This run uses the IHP SG13G2 PDK with a modified .lib file. The gates' delay, capacitance and power values were changed, so the results differ from those of the original IHP SG13G2. The other PDK files (.lef, .gds, wire RC) are unchanged.

--- src/rtl/stream_to_enable.sv ---
// Valid/ready stream into a DEPTH-entry FIFO, drained one word per tick as an
// enable-qualified, held output word. Empty ticks raise a saturating underrun count.
module stream_to_enable #(
  parameter int WIDTH = 1,
  parameter int DEPTH = 4
) (
  input  logic                         clk,
  input  logic                         reset_n,
  input  logic                         tick,
  input  logic                         flush,
  input  logic [WIDTH-1:0]             in_data,
  input  logic                         in_valid,
  output logic                         in_ready,
  output logic [WIDTH-1:0]             out_data,
  output logic                         out_en,
  output logic                         underrun,
  output logic [15:0]                  underrun_count,
  output logic [$clog2(DEPTH+1)-1:0]   level
);
  localparam int PW = $clog2(DEPTH);
  localparam int LW = $clog2(DEPTH+1);
  localparam logic [LW-1:0] FULL = LW'(DEPTH);

  logic [DEPTH-1:0][WIDTH-1:0] mem_q, mem_d;
  logic [PW-1:0]               wr_ptr_q, wr_ptr_d, rd_ptr_q, rd_ptr_d;
  logic [LW-1:0]               level_q, level_d;
  logic [WIDTH-1:0]            out_data_q, out_data_d;
  logic                        out_en_q, out_en_d;
  logic                        underrun_q, underrun_d;
  logic [15:0]                 cnt_q, cnt_d;
  logic                        wr, rd, urun;

  // Ready depends only on registered occupancy, never on in_valid.
  assign in_ready = (level_q != FULL);

  // Reads look only at registered level, so a word written this cycle into
  // an empty FIFO cannot be popped until the next tick.
  always_comb begin
    wr   = in_valid && in_ready && !flush;
    rd   = tick && (level_q != '0) && !flush;
    urun = tick && (level_q == '0) && !flush;

    mem_d      = mem_q;
    wr_ptr_d   = wr_ptr_q;
    rd_ptr_d   = rd_ptr_q;
    level_d    = level_q;
    out_data_d = out_data_q;
    out_en_d   = rd;
    underrun_d = urun;
    cnt_d      = cnt_q;

    if (wr) begin
      mem_d[wr_ptr_q] = in_data;
      wr_ptr_d        = wr_ptr_q + 1'b1;
    end
    if (rd) begin
      out_data_d = mem_q[rd_ptr_q];
      rd_ptr_d   = rd_ptr_q + 1'b1;
    end
    case ({wr, rd})
      2'b10:   level_d = level_q + 1'b1;
      2'b01:   level_d = level_q - 1'b1;
      default: level_d = level_q;
    endcase
    if (urun && cnt_q != 16'hFFFF) cnt_d = cnt_q + 16'd1;

    if (flush) begin
      wr_ptr_d = '0;
      rd_ptr_d = '0;
      level_d  = '0;
    end
  end

  always_ff @(posedge clk or negedge reset_n) begin
    if (!reset_n) begin
      mem_q      <= '0;
      wr_ptr_q   <= '0;
      rd_ptr_q   <= '0;
      level_q    <= '0;
      out_data_q <= '0;
      out_en_q   <= 1'b0;
      underrun_q <= 1'b0;
      cnt_q      <= '0;
    end else begin
      mem_q      <= mem_d;
      wr_ptr_q   <= wr_ptr_d;
      rd_ptr_q   <= rd_ptr_d;
      level_q    <= level_d;
      out_data_q <= out_data_d;
      out_en_q   <= out_en_d;
      underrun_q <= underrun_d;
      cnt_q      <= cnt_d;
    end
  end

  assign out_data       = out_data_q;
  assign out_en         = out_en_q;
  assign underrun       = underrun_q;
  assign underrun_count = cnt_q;
  assign level          = level_q;
endmodule

--- config.mk ---
export PLATFORM = ihp-sg13g2
export DESIGN_NAME = stream_to_enable
export DESIGN_NICKNAME = d
export VERILOG_FILES = /design/src/rtl/stream_to_enable.sv
export SDC_FILE = /design/constraint.sdc
export NUM_CORES = 1
export LEC_CHECK = 0
export ABC_AREA = 1
export BUFFER_PORTS_ARGS = -buffer_cell sg13g2_buf_1
export CORE_MARGIN = 22
export CORE_UTILIZATION = 35
export DETAILED_ROUTE_END_ITERATION = 10
export GPL_TIMING_DRIVEN = 1
export LIB_FILES = /design/modified/sg13g2_stdcell_typ_1p20V_25C.lib
export PLACE_DENSITY = 0.69
export RECOVER_POWER = 25
export SLEW_MARGIN = 30
export SYNTH_ARGS = -nofsm -noshare
export SYNTH_HDL_FRONTEND = slang
export SYNTH_SLANG_ARGS = --single-unit
--- constraint.sdc ---
create_clock -name clk -period 1 [get_ports clk]
set_input_delay 0 -clock clk [delete_from_list [all_inputs] [get_ports clk]]
set_output_delay 0 -clock clk [all_outputs]
set_load 0.05 [all_outputs]
--- ihp-sg13g2_excerpts/config.mk ---
# Some lines of ihp-sg13g2/config.mk
# A value set with ?= is a default, which the design's own settings replace.
export DONT_USE_CELLS += \
sg13g2_lgcp_1 \
sg13g2_sighold \
sg13g2_slgcp_1 \
sg13g2_dfrbp_2
export IO_PLACER_V ?= Metal2
export IO_PLACER_H ?= Metal3
export CORE_MARGIN ?= 17.5
export PLACE_DENSITY ?= 0.65
export MIN_ROUTING_LAYER    ?= Metal2
export MAX_ROUTING_LAYER    ?= Metal5
--- ihp-sg13g2_excerpts/tech.lef ---
# Some lines of ihp-sg13g2/lef/sg13g2_tech.lef
LAYER Metal1
  TYPE ROUTING ;
  DIRECTION HORIZONTAL ;
  PITCH 0.42 ;
  WIDTH 0.16 ;
END Metal1
LAYER Metal2
  TYPE ROUTING ;
  DIRECTION VERTICAL ;
  PITCH 0.48 ;
  WIDTH 0.20 ;
END Metal2
LAYER Metal3
  TYPE ROUTING ;
  DIRECTION HORIZONTAL ;
  PITCH 0.42 ;
  WIDTH 0.20 ;
END Metal3
LAYER Metal4
  TYPE ROUTING ;
  DIRECTION VERTICAL ;
  PITCH 0.48 ;
  WIDTH 0.20 ;
END Metal4
LAYER Metal5
  TYPE ROUTING ;
  DIRECTION HORIZONTAL ;
  PITCH 0.42 ;
  WIDTH 0.20 ;
END Metal5
# Some lines of ihp-sg13g2/lef/sg13g2_stdcell.lef
SITE CoreSite
  CLASS CORE ;
  SIZE 0.48 BY 3.78 ;
END CoreSite
--- ihp-sg13g2_excerpts/setRC.tcl ---
# Some lines of ihp-sg13g2/setRC.tcl
# Resistance in kohm and capacitance in pF, per um of wire. Final timing uses extracted values instead.
set_layer_rc -layer Metal2 -resistance 2.53519E-03 -capacitance 1.69121E-04
set_layer_rc -layer Metal3 -resistance 1.54329E-03 -capacitance 1.82832E-04
set_layer_rc -layer Metal4 -resistance 6.31424E-04 -capacitance 1.66454E-04
set_layer_rc -layer Metal5 -resistance 6.84051E-04 -capacitance 8.57431E-05
set_wire_rc -signal -resistance 2.07259E-03 -capacitance 1.73072E-04
set_wire_rc -clock -resistance 2.48603E-03 -capacitance 1.44812E-04
--- ihp-sg13g2_excerpts/modified/cells.lib ---
/* Modified .lib (not the original IHP SG13G2 values) */
/* An excerpt, not the whole library; the values are the modified ones that the flow read. It holds,
   for a selection of cell families, the type with the most instances after synthesis of the first
   run. It also covers part of the worst setup path after synthesis of the first run. Delay tables
   are given for some arcs of that path, cut to the rows and columns near its slews and loads. Where
   several tables fit an arc's edges, the slowest sets its delay; tables that set no delay on this
   path are left out. The other tables are samples, cut to their first index points. Other cells,
   attributes and tables are omitted. */
/* /design/modified/sg13g2_stdcell_typ_1p20V_25C.lib (modified) */
library (sg13g2_stdcell_typ_1p20V_25C) {
  delay_model : table_lookup;
  capacitive_load_unit (1,pf);
  leakage_power_unit : "1pW";
  time_unit : "1ns";
  voltage_unit : "1V";
  nom_voltage : 1.2;
  power_lut_template (POWER_7x7ds1) {
    variable_1 : input_transition_time;
    variable_2 : total_output_net_capacitance;
  }
  lu_table_template (TIMING_DELAY_7x7ds1) {
    variable_1 : input_net_transition;
    variable_2 : total_output_net_capacitance;
  }
  power_lut_template (passive_POWER_7x1ds1) {
    variable_1 : input_transition_time;
  }
  cell (sg13g2_a21oi_1) {
    area : 9.072;
    cell_leakage_power : 165.992;
    pin (Y) {
      direction : "output";
      function : "!((A1*A2)+B1)";
      internal_power () {
        related_pin : "B1";
        rise_power (POWER_7x7ds1) {
          index_1 ("0.0186, 0.0966, 0.174");
          index_2 ("0.001, 0.0234");
          values ( \
            "0.00280007, 0.00335874", \
            "0.00272585, 0.00304801", \
            "0.00291813, 0.00295243" \
          );
        }
      }
    }
    pin (A1) {
      direction : "input";
      capacitance : 0.00262211;
    }
    pin (A2) {
      direction : "input";
      capacitance : 0.00265306;
    }
    pin (B1) {
      direction : "input";
      capacitance : 0.00250411;
    }
  }
  cell (sg13g2_a21oi_2) {
    area : 14.5152;
    pin (Y) {
      direction : "output";
      function : "!((A1*A2)+B1)";
      timing () {
        related_pin : "A1";
        timing_sense : negative_unate;
        timing_type : combinational;
        cell_fall (TIMING_DELAY_7x7ds1) {
          index_1 ("0.174, 0.3294, 0.6408");
          index_2 ("0.001, 0.0468");
          values ( \
            "0.0500125, 0.131743", \
            "0.0644478, 0.167938", \
            "0.0845699, 0.221872" \
          );
        }
      }
    }
    pin (A1) {
      direction : "input";
      capacitance : 0.00505734;
    }
    pin (A2) {
      direction : "input";
      capacitance : 0.00528984;
    }
    pin (B1) {
      direction : "input";
      capacitance : 0.0049069;
    }
  }
  cell (sg13g2_buf_1) {
    area : 7.2576;
    cell_leakage_power : 183.126;
    pin (X) {
      direction : "output";
      function : "A";
      timing () {
        related_pin : "A";
        timing_sense : positive_unate;
        timing_type : combinational;
        cell_rise (TIMING_DELAY_7x7ds1) {
          index_1 ("0.0186, 0.0966, 0.174");
          index_2 ("0.001, 0.0234");
          values ( \
            "0.0263415, 0.061117", \
            "0.0439764, 0.0790908", \
            "0.0550076, 0.0905129" \
          );
        }
      }
    }
    pin (A) {
      direction : "input";
      capacitance : 0.00181071;
    }
  }
  cell (sg13g2_dfrbpq_1) {
    area : 48.9888;
    cell_leakage_power : 760.669;
    pin (Q) {
      direction : "output";
      function : "IQ";
      timing () {
        related_pin : "CLK";
        timing_sense : non_unate;
        timing_type : rising_edge;
        cell_rise (TIMING_DELAY_7x7ds1) {
          index_1 ("0.0186, 0.0966");
          index_2 ("0.0234, 0.039, 0.0648, 0.108");
          values ( \
            "0.166167, 0.198654, 0.252556, 0.342213", \
            "0.194776, 0.227351, 0.280984, 0.3707" \
          );
        }
      }
    }
    pin (CLK) {
      direction : "input";
      capacitance : 0.00290816;
      internal_power () {
        rise_power (passive_POWER_7x1ds1) {
          index_1 ("0.0186, 0.0966, 0.174");
          values ( \
            "0.0169016, 0.0163106, 0.016351" \
          );
        }
      }
    }
    pin (D) {
      direction : "input";
      capacitance : 0.0014906;
    }
    pin (RESET_B) {
      direction : "input";
      capacitance : 0.00534099;
    }
    ff (IQ,IQN) {
      clear : "RESET_B'";
      clocked_on : "CLK";
      next_state : "D";
    }
  }
  cell (sg13g2_inv_1) {
    area : 5.4432;
    cell_leakage_power : 80.0141;
    pin (Y) {
      direction : "output";
      function : "!(A)";
      timing () {
        related_pin : "A";
        timing_sense : negative_unate;
        timing_type : combinational;
        cell_rise (TIMING_DELAY_7x7ds1) {
          index_1 ("0.0186, 0.0966, 0.174");
          index_2 ("0.001, 0.0234");
          values ( \
            "0.0189195, 0.0781051", \
            "0.0366467, 0.117189", \
            "0.0455026, 0.148148" \
          );
        }
      }
      internal_power () {
        related_pin : "A";
        rise_power (POWER_7x7ds1) {
          index_1 ("0.0186, 0.0966, 0.174");
          index_2 ("0.001, 0.0234, 0.039");
          values ( \
            "0.00233829, 0.0030069, 0.0029977", \
            "0.0023376, 0.00263471, 0.00275277", \
            "0.00262016, 0.00254893, 0.00262025" \
          );
        }
      }
    }
    pin (A) {
      direction : "input";
      capacitance : 0.00240866;
    }
  }
  cell (sg13g2_mux2_1) {
    area : 18.144;
    cell_leakage_power : 347.338;
    pin (X) {
      direction : "output";
      function : "(!S*A0)+(S*A1)";
      timing () {
        related_pin : "A0";
        timing_sense : positive_unate;
        timing_type : combinational;
        cell_rise (TIMING_DELAY_7x7ds1) {
          index_1 ("0.0186, 0.0966, 0.174");
          index_2 ("0.001, 0.0234, 0.039");
          values ( \
            "0.0590995, 0.111927, 0.145133", \
            "0.0856657, 0.138743, 0.172021", \
            "0.103744, 0.157489, 0.190874" \
          );
        }
      }
    }
    pin (A0) {
      direction : "input";
      capacitance : 0.00261372;
    }
    pin (A1) {
      direction : "input";
      capacitance : 0.00271153;
    }
    pin (S) {
      direction : "input";
      capacitance : 0.00474729;
    }
  }
  cell (sg13g2_nand2_1) {
    area : 7.2576;
    cell_leakage_power : 144.617;
    pin (Y) {
      direction : "output";
      function : "!(A*B)";
    }
    pin (A) {
      direction : "input";
      capacitance : 0.00222217;
    }
    pin (B) {
      direction : "input";
      capacitance : 0.00229315;
    }
  }
  cell (sg13g2_nand2_2) {
    area : 10.8864;
    pin (Y) {
      direction : "output";
      function : "!(A*B)";
      timing () {
        related_pin : "B";
        timing_sense : negative_unate;
        timing_type : combinational;
        cell_fall (TIMING_DELAY_7x7ds1) {
          index_1 ("0.174, 0.3294");
          index_2 ("0.001, 0.0468");
          values ( \
            "0.0678972, 0.193635", \
            "0.0839402, 0.243361" \
          );
        }
      }
    }
    pin (A) {
      direction : "input";
      capacitance : 0.00430555;
    }
    pin (B) {
      direction : "input";
      capacitance : 0.00439911;
    }
  }
  cell (sg13g2_nand3_1) {
    area : 9.072;
    pin (Y) {
      direction : "output";
      function : "!(A*B*C)";
      timing () {
        related_pin : "A";
        timing_sense : negative_unate;
        timing_type : combinational;
        cell_fall (TIMING_DELAY_7x7ds1) {
          index_1 ("0.0186, 0.0966");
          index_2 ("0.001, 0.0234");
          values ( \
            "0.0421724, 0.173033", \
            "0.0666438, 0.208398" \
          );
        }
      }
    }
    pin (A) {
      direction : "input";
      capacitance : 0.00221742;
    }
    pin (B) {
      direction : "input";
      capacitance : 0.00231731;
    }
    pin (C) {
      direction : "input";
      capacitance : 0.00229396;
    }
  }
  cell (sg13g2_nor2_1) {
    area : 7.2576;
    cell_leakage_power : 227.21;
    pin (Y) {
      direction : "output";
      function : "!(A+B)";
    }
    pin (A) {
      direction : "input";
      capacitance : 0.00243254;
    }
    pin (B) {
      direction : "input";
      capacitance : 0.00233525;
    }
  }
  cell (sg13g2_nor3_2) {
    area : 16.3296;
    pin (Y) {
      direction : "output";
      function : "!(A+B+C)";
      timing () {
        related_pin : "C";
        timing_sense : negative_unate;
        timing_type : combinational;
        cell_rise (TIMING_DELAY_7x7ds1) {
          index_1 ("0.0186, 0.0966, 0.174");
          index_2 ("0.001, 0.0468");
          values ( \
            "0.0384273, 0.210427", \
            "0.0577077, 0.234756", \
            "0.0695466, 0.260162" \
          );
        }
      }
    }
    pin (A) {
      direction : "input";
      capacitance : 0.00460775;
    }
    pin (B) {
      direction : "input";
      capacitance : 0.00460144;
    }
    pin (C) {
      direction : "input";
      capacitance : 0.00445748;
    }
  }
  cell (sg13g2_nor4_2) {
    area : 21.7728;
    pin (Y) {
      direction : "output";
      function : "!(A+B+C+D)";
      timing () {
        related_pin : "D";
        timing_sense : negative_unate;
        timing_type : combinational;
        cell_rise (TIMING_DELAY_7x7ds1) {
          index_1 ("0.0966, 0.174, 0.3294");
          index_2 ("0.001, 0.0468");
          values ( \
            "0.0718259, 0.303391", \
            "0.0866603, 0.326054", \
            "0.107409, 0.373824" \
          );
        }
      }
    }
    pin (A) {
      direction : "input";
      capacitance : 0.0046071;
    }
    pin (B) {
      direction : "input";
      capacitance : 0.00457373;
    }
    pin (C) {
      direction : "input";
      capacitance : 0.00453765;
    }
    pin (D) {
      direction : "input";
      capacitance : 0.00442718;
    }
  }
  cell (sg13g2_o21ai_1) {
    area : 9.072;
    cell_leakage_power : 191.226;
    pin (Y) {
      direction : "output";
      function : "!((A1+A2)*B1)";
      timing () {
        related_pin : "A1";
        timing_sense : negative_unate;
        timing_type : combinational;
        cell_rise (TIMING_DELAY_7x7ds1) {
          index_1 ("0.0186, 0.0966, 0.174");
          index_2 ("0.001, 0.0234, 0.039");
          values ( \
            "0.0588205, 0.196792, 0.291266", \
            "0.0839065, 0.225308, 0.320031", \
            "0.100218, 0.249713, 0.344783" \
          );
        }
      }
    }
    pin (A1) {
      direction : "input";
      capacitance : 0.00374242;
    }
    pin (A2) {
      direction : "input";
      capacitance : 0.00370807;
    }
    pin (B1) {
      direction : "input";
      capacitance : 0.00356269;
    }
  }
  cell (sg13g2_xnor2_1) {
    area : 14.5152;
    cell_leakage_power : 356.424;
    pin (Y) {
      direction : "output";
      function : "!(A^B)";
    }
    pin (A) {
      direction : "input";
      capacitance : 0.00444121;
    }
    pin (B) {
      direction : "input";
      capacitance : 0.00401976;
    }
  }
  cell (sg13g2_xor2_1) {
    area : 14.5152;
    pin (X) {
      direction : "output";
      function : "(A^B)";
      timing () {
        related_pin : "B";
        timing_sense : positive_unate;
        timing_type : combinational;
        when : "!A";
        cell_fall (TIMING_DELAY_7x7ds1) {
          index_1 ("0.0186, 0.0966, 0.174");
          index_2 ("0.001, 0.0234");
          values ( \
            "0.0591041, 0.103569", \
            "0.0818899, 0.12741", \
            "0.0974061, 0.144071" \
          );
        }
      }
    }
    pin (A) {
      direction : "input";
      capacitance : 0.00453876;
    }
    pin (B) {
      direction : "input";
      capacitance : 0.00405713;
    }
  }
}
# results with the modified .lib
# Use of the excerpt's cells after synthesis of the first run
[synth_cells_by_type]
columns = ["lib_cell", "n", "area_um2"]
rows = [
  ["a21oi_1", 35, 317.5],
  ["dfrbpq_1", 30, 1469.7],
  ["inv_1", 29, 157.9],
  ["nor2_1", 18, 130.6],
  ["nand2_1", 9, 65.3],
  ["xnor2_1", 8, 116.1],
  ["nand3_1", 6, 54.4],
  ["xor2_1", 5, 72.6],
  ["o21ai_1", 3, 27.2],
  ["nor3_2", 2, 32.7],
  ["nand2_2", 2, 21.8],
  ["nor4_2", 1, 21.8],
  ["mux2_1", 1, 18.1],
  ["a21oi_2", 1, 14.5],
  ["buf_1", 1, 7.3],
  ["other types (8)", 17, 165.0],
  ["total", 168, 2692.5],
]

# Cell delays on the worst setup path before layout of the first run
# No wires, ideal clock.
[synth_launch]
path_kind = "register to register"
launch_clock_arrival_ns = 0.0000
[synth_arcs]
columns = ["lib_cell", "arc", "edge_in_out", "input_transition_ns", "output_load_pF", "arc_delay_ns", "out_arrival_ns"]
rows = [
  ["dfrbpq_1", "CLK->Q", "rise->rise", 0.0000, 0.0612, 0.2382, 0.2382],
  ["nand2_2", "B->Y", "rise->fall", 0.1909, 0.0118, 0.1002, 0.3384],
  ["nor3_2", "C->Y", "fall->rise", 0.0725, 0.0127, 0.0966, 0.4350],
  ["nand4_1", "A->Y", "rise->fall", 0.1006, 0.0067, 0.1264, 0.5614],
  ["nor3_2", "C->Y", "fall->rise", 0.1244, 0.0067, 0.0848, 0.6462],
  ["nand3_1", "A->Y", "rise->fall", 0.0780, 0.0089, 0.1099, 0.7561],
  ["nor4_2", "D->Y", "fall->rise", 0.1099, 0.0302, 0.2227, 0.9788],
  ["a21oi_2", "A1->Y", "rise->fall", 0.2590, 0.0199, 0.0965, 1.0753],
  ["xor2_1", "B->X", "fall->fall", 0.0710, 0.0015, 0.0754, 1.1507],
]
[synth_path_end]
t_arrival_ns = 1.1507
required_time_ns = 0.9069
setup_slack_ns = -0.2438

# results with the modified .lib
==> results of run 1 <==
## power groups by stage
| stage | clock, µW | sequential, µW | combinational (µW) |
|---|---|---|---|
| global route | 1250 | 3310 | 1490 |
| finish | 1170 | 3280 | 1400 |
| detailed placement | 0 | 3300 | 1280 |
| CTS | 1190 | 3280 | 1290 |
| global placement | 0 | 3290 | 1270 |
| floorplan | 0 | 3670 | 490 |
## state kept, by name, summed over array words and instances (netlist names)
register / count
rd_ptr_q: 2
underrun_count: 16
out_en: 1
out_data: 1
underrun: 1
wr_ptr_q: 2
level: 3
mem_q: 4
## worst register-to-register path, stage by stage (launching register included)
cell and delay (ps):
dfrbpq_2 130, nand2_2 60, nor3_2 100, nand4_1 90
buf_2 50, nor3_2 80, nand3_1 90, buf_2 60
nor4_2 60, buf_2 70, buf_2 50, a21oi_1 40
xor2_1 70
## routing by layer
layer   up-vias  global-route usage  wire [µm]
Metal1      714                   -          -
Metal2      621               0.107       2890
Metal5        -                   0          0
Metal4        0                   0         73
Metal3       19              0.0607       2150
## layout make-up
type,instances,area [µm²]
inverter,30,165
clock buffer,16,196
timing repair buffer,56,432
fill,464,4210
sequential,30,1480
multi-input combinational,107,1120
## final timing paths
path	startpoint	endpoint	slack (ps)	depth (start not counted)
min	flush	level[2]	30	2
max	underrun_count[0]	underrun_count[9]	-20	12
min reg2reg	underrun_count[3]	underrun_count[3]	200	2
min in group asynchronous	reset_n	underrun_count[5]	40	1
max in group asynchronous	reset_n	underrun_count[2]	740	3
max reg2reg	underrun_count[0]	underrun_count[9]	-20	12
## placed cells by master, fill, tap and decap left out
cell / instances
nand2b_1: 1
nor2b_1: 1
a21oi_1: 24
buf_2: 5
a21oi_2: 12
nor2_2: 1
dfrbpq_1: 26
nand4_1: 2
buf_8: 1
a22oi_1: 2
nand2_2: 2
a21o_1: 1
xnor2_1: 8
buf_1: 55
inv_1: 29
nor3_2: 3
xor2_1: 5
inv_2: 1
nand2_1: 9
nor4_2: 1
buf_4: 11
mux2_1: 1
o21ai_1: 3
nor3_1: 7
dfrbpq_2: 4
nand3_1: 6
nor2_1: 18
## logic make-up (layout without fill, tap and decap cells)
kind of cell / after synthesis / count (layout) / synth area share
XOR/XNOR: 13 / 13 / 0.0701
AO/OA/AOI/OAI: 42 / 42 / 0.146
multiplexers: 1 / 1 / 0.00674
flip-flops: 30 / 30 / 0.546
buffers and inverters: 31 / 102 / 0.0640
AND/OR/NAND/NOR: 51 / 51 / 0.167
## through the flow
| stage | hold WS, ps | cells | util | TNS, ps | area (µm²) |
|---|---|---|---|---|---|
| after global routing | 37.3 | 239 | 0.446 | -919 | 3390 |
| after detailed placement | 140 | 213 | 0.399 | -927 | 3030 |
| after CTS | 32.8 | 231 | 0.427 | 0 | 3240 |
| after floorplan | 45.2 | 168 | - | -2660 | 2700 |
| after global placement | 139 | 213 | 0.399 | 0 | 3030 |
| final | 34.5 | 239 | 0.446 | -70.8 | 3390 |
## timing repair
item / 4_1_cts / 5_1_grt
hold buffers: 0 / 0
resized for setup: 0 / 15
pin swaps: 0 / 6
setup buffers: 2 / 8
endpoints found under the setup margin: 16 / 16
==> results list, run 1 <==
* Fraction of post-synthesis cell area in the top cell type by area: 0.546
- Clock latency on the worst-skew pair, taken at its later pin, is about 100 ps.
* Antenna violations before repair: 0
- At the pin with the least slew margin, the transition time is 146 ps.
- The clock passes through at most 2 buffers.
- Most frequent cells after synthesis: 35 x a21oi_1, 30 x dfrbpq_1, 29 x inv_1
- The most common cell in the synthesized netlist is a21oi_1.
- Number of max-fanout violations in the final report: 0
* Static leakage: 0.661 µW
* Crit path max fanout: 7
- Netlist area before placement: 2690 µm²
* Worst min-delay path class: in2reg
- Worst path bufs/invs: 4
- Syn Nets: 174
* Height of the chip: 132 µm
- 29 I/O pins were placed.
- The flow inserted 0 tap cells.
- Of the total power, the clock network draws 0.200.
* Total Power: 5860 µW
- By instance count, the cell type seen most on the critical path is buf_2.
* Skew final: 3.74 ps
- Headroom to the max-slew limit came out at 0.942.
- Port Buf Inserts: 28
- Total overflow reported by the global router: 0
- Switching part of the total power: 0.211
- Of the synthesized area, sequential elements account for 0.546.
- Subtracting the final worst setup slack from the clock period gives slightly above 1000 ps.
- The floorplan step defined a die boundary enclosing 17300 µm².
- Final nets: 240
* Power per Cell Area: about 1700 nW/µm²
- Across the run, the number of max-cap violations was 0.
- Number of buffers inserted during clock tree synthesis: 9
* Post-Place Setup Slack: -79.6 ps
- Violated checks: negative setup slack
* Area added between synthesis and finish: 25.8%
- The final route contains between 1000 and 1500 vias.
* Stage delay of the slowest cell on the critical path: 130 ps
* Detailed Routing Iterations Pass 1: 4
- Result of the run: finished, violations left
- Dividing the final minimum period by the clock period gives 1.02.
* Final setup margin: -18.7 ps
* Count of inserted antenna diode cells: 0
- At the end of routability-driven placement, the weighted congestion stood at ~0.49.
- The share of total power dissipated in sequential elements is 0.561.
- Traced cell by cell, the critical path runs through nand2_2, nor3_2, nand4_1, buf_2, nor3_2, nand3_1, buf_2, nor4_2, buf_2, buf_2, a21oi_1, xor2_1.
- Internal power of the cells: 4620 µW
* Total number of H-tree levels: 3
- The clock drives 30 sinks.
- TritonCTS built the clock tree.
- The count of nets left with antenna violations once routing finished came out at 0.
- Synthesis handed over a netlist of around 170 instances.
* Initial Utilization: 0.355
- In the final layout, the share of cells above drive strength 1 is 0.172.
- Clock-pin slew on the worst setup and hold paths: 20 ps
- Wire length after detailed routing: 5120 µm
- CP Data Required Time: 1020 ps
* Syn Area/Cell: 16.0 µm²
* Width of the die: 132 µm
- Data arrival time at the worst-slack endpoint: 1040 ps
* Cell family contributing the most delay on the critical path: simple AND/OR/NAND/NOR gates
- Using the TritonRoute via totals, the vias-per-cell ratio works out to roughly 5.7.
- Master of the slowest instance on the critical path: dfrbpq_2
- The final hold violation count is 0.
* DR iter-0 viols: 71
- Of the total power, combinational logic draws 0.239.
- CTS root buf: buf_4
- Worst setup EP type: flop
- For this run, the total global-route usage over all layers was measured as 0.0404.
- Maximum resistive drop on vdd: 0.00884 V
- Synth Flop Type: dfrbpq_1
* DRC violation count after routing: 0
* Number of global-route vias before repair: around 1300
* Cell taking the most area after synthesis: dfrbpq_1
- The HPWL after detailed placement is 3770 µm.
* Max Fclk: 0.982 GHz
* Type of the worst setup path: reg2reg
- Setup violations remaining at the end of the flow were counted as 9.
- Count of pins over their slew limit: 0
- Average wire per cell in the routed design: 21.4 µm
* Synth unique cells: 23
- Setup repair after global routing could not meet its margin everywhere.
* Placeable core region: 7600 µm²
* Core Rows: 23
- Entering global routing, the biggest net connects 9 pins.
* Wire length of the first global-routing pass: 7890 µm
- Biggest area contributors in the synthesized netlist: dfrbpq_1 55%, a21oi_1 12%, inv_1 5.9%
* Count of state elements after synthesis: 30
- The analysis attributes to net switching a power of 1230 µW.
- STA classifies the critical path startpoint as a flop.
* Number of warnings issued by yosys: 1
No activity file was read; power rests on OpenSTA's default activity.
==> run 2: changes to the inputs <==
Settings changed: CORE_UTILIZATION 35 to 50, PLACE_DENSITY 0.69 to 0.89.
# results with the modified .lib
==> results list, run 2 (same netlist as run 1, synthesis figures left out) <==
* Result of the run: finished, violations left
- Violated checks: negative setup slack
- The max-fanout violation count is 0 (unchanged).
- Post-Place Setup Slack: -22.6 ps (+57.0 ps)
- Traced cell by cell, the critical path runs through nand2_2, nor3_2, nand4_1, buf_2, nor3_2, nand3_1, buf_2, nor4_2, buf_2, nand2_2, nor2_2, nor2_1, inv_1.
* Number of setup violations in the final report: 16 (+7)
- The number of buffer cells added on primary ports was 28 (unchanged).
- Setup repair after global routing could not meet its margin everywhere.
* Insertion delay of the later-clocked pin in the worst-skew pair: 110 ps (about the same)
- Max Fclk: 0.910 GHz (-7.3%)
- Total track usage: 0.0508 (+0.0104)
- The tree is rooted in a buf_4.
- Critical path depth in cells: 13 (+1)
- Skew final: 3.35 ps (-0.394 ps)
* Worst setup EP type: flop
- The ratio of cells with drive above 1 in the final layout came to 0.185 (+0.0136).
- The total internal power was 4580 µW (-0.91%).
- Width of the die: 117 µm (-11%)
- Maximum resistive drop on vdd: 0.0185 V (+110%)
- The number of flip-flops in the largest register was 16 (unchanged).
- DRC violation count after routing: 0 (unchanged)
* Post-layout instance count excluding filler cells: 243 (+1.7%)
* Worst path most repeated cell: buf_2
- The max-cap check violation count was 0 (unchanged).
* Sum of Metal4 wire segment lengths after detailed routing: 508 µm (+600%)
- The number of tap cells added at floorplan came to 0 (unchanged).
- Depth of the worst hold-timing path: 2 (unchanged)
* Type of the worst setup path: reg2reg
* Core Rows: 19 (-17%)
- The via count of the routed design was 1435 (+6.0%).
* Data arrival time at the worst-slack endpoint: 1120 ps (+80 ps)
- Commonest cells after routing, fill and taps aside: 58 x buf_1, 28 x inv_1, 26 x dfrbpq_1
- The final period demand of the worst path is 1100 ps (+80.6 ps).
- The static power due to leakage is 0.307 µW (-54%).
- The largest fanout on the critical path is 6 (-1).
- Clock tree sinks: 30 (unchanged)
- Total Power: 5840 µW (-0.24%)
- The setup slack after layout is -99.3 ps (-80.6 ps).
* NetSw: 1260 µW (+2.3%)
- The power density relative to cell area was 1710 nW/µm² (-1.1%).
- The slowest stage of the critical path is the dfrbpq_2 cell.
* Summed negative setup slack over all endpoints: -1250 ps (-1170 ps)
* Switching part of the total power: 0.216 (+0.00536)
- Kind of start point of the critical path: flop
- Logic gate share of total power: 0.235 (-0.004)
- The number of DRC violations after detailed-routing iteration 0 came to 74 (+4.2%).
- From synthesis to final layout, the design area changed by 26.9%.
- Count of antenna-violating nets left after detailed routing: 0 (unchanged)
* Worst slew margin relative to its limit: 0.901 (-0.0410)
- The clock network fraction of design power came to 0.200 (about the same).
* Total length of routed Metal3 wires: 2030 µm (-5.7%)
- Average wire per cell in the routed design: 22.6 µm (+5.8%)
* Metal2 wire length: 2930 µm (+1.2%)
- The number of buffers created by CTS is 9 (unchanged).
- The via count of the first global-routing pass was 1310 (-0.23%).
* Stage delay of the slowest cell on the critical path: 150 ps (+20 ps)
- The initial cell density of the core came to 0.514 (+0.159).
* DR vias/cell: 5.91 (+4.2%)
- The final wirelength is 5500 µm (+7.5%).
* Wire length of the first global-routing pass: 7620 µm (-3.5%)
- Placeable core region: 5240 µm² (-31%)
- Highest metal layer used by the detailed router: Metal5
- Clock buffer depth: 2 (unchanged)
- The largest net degree at the start of global routing was 9 (unchanged).
- The final hold violation count was 0 (unchanged).
* Total number of H-tree levels: 3 (unchanged)
- Routability Congestion: 0.490 (+0.18%)
- Worst path bufs/invs: 4 (unchanged)
* Most common cell after layout, fill and taps aside: buf_1
- Actual transition at the worst max-transition pin: 249 ps (+103 ps)
- Detailed Routing Iterations Pass 1: 4 (unchanged)
- Tcrit/Tclk final: 1.10 (+0.0806)
- CP Data Required Time: 1020 ps (about the same)
- Hold-fix buffers, CTS: 0 (unchanged)
* Count of inserted antenna diode cells: 0 (unchanged)
- Height of the chip: 117 µm (-11%)
* Cell count after placement: 213 (unchanged)
- The worst reg-to-reg path cell count is 13 (+1).
- The total grt overflow was 0 (unchanged).
* Seq pwr share: 0.565 (+0.004)
* Antenna violations before repair: 0 (unchanged)
* Final core utilization: 0.652 (+0.206)
- In this design, the largest share of critical-path delay is due to simple AND/OR/NAND/NOR gates.
* Final nets: 244 (+1.7%)
- The overall die area was 13800 µm² (-21%).
- The half-perimeter wire length after placement came to 3560 µm (-5.4%).
- CTS tree: done
- The number of pins with negative max-slew slack in the final report came to 0 (unchanged).
- # IOs: 29 (unchanged)
* Clock-pin slew on the worst setup and hold paths: 20 ps (about the same)
- The tightest min-delay check is of the in2reg type.
## run 2: changes by cell type in the layout (fill, tap and decap cells not counted), sizes merged
| cell | change |
|---|---|
| buf | +4 |
## run 2: layout make-up
type	instances	area, µm²
fill	244	1820
sequential	30	1480
multi-input combinational	107	1130
timing repair buffer	60	448
clock buffer	16	196
inverter	30	167
## run 2: final timing paths
check	start	to	slack, ps
worst max-delay path	underrun_count[1]	underrun_count[15]	-100
worst min register to register	underrun_count[3]	underrun_count[3]	200
min in group asynchronous	reset_n	underrun_count[15]	70
max in group asynchronous	reset_n	underrun	690
worst max register to register	underrun_count[1]	underrun_count[15]	-100
worst min-delay path	flush	level[2]	30
## run 2: stage by stage
stage                     cell area [µm²]  hold WS (ps)
after floorplan                      2700          45.2
after global placement               3030           131
final                                3420          26.7
after global routing                 3420          27.6
after detailed placement             3030           132
after CTS                            3240          22.8
## run 2: layer usage
layer   GRT usage  vias up
Metal2      0.139      630
Metal5          0        -
Metal4          0        2
Metal3     0.0729       82
Metal1          -      721
## run 2: power by group through the flow
stage	logic, µW	clock network (µW)	registers (µW)
after floorplan	490	0	3670
after global placement	1240	0	3290
after detailed placement	1250	0	3310
after CTS	1280	1180	3290
after global routing	1460	1230	3320
final	1370	1170	3300
## run 2: what timing repair did
action	in CTS	in global routing
setup endpoints to repair	5	14
setup buffers	2	12
cloned	0	0
gates resized for setup	0	21
pin swaps	1	5
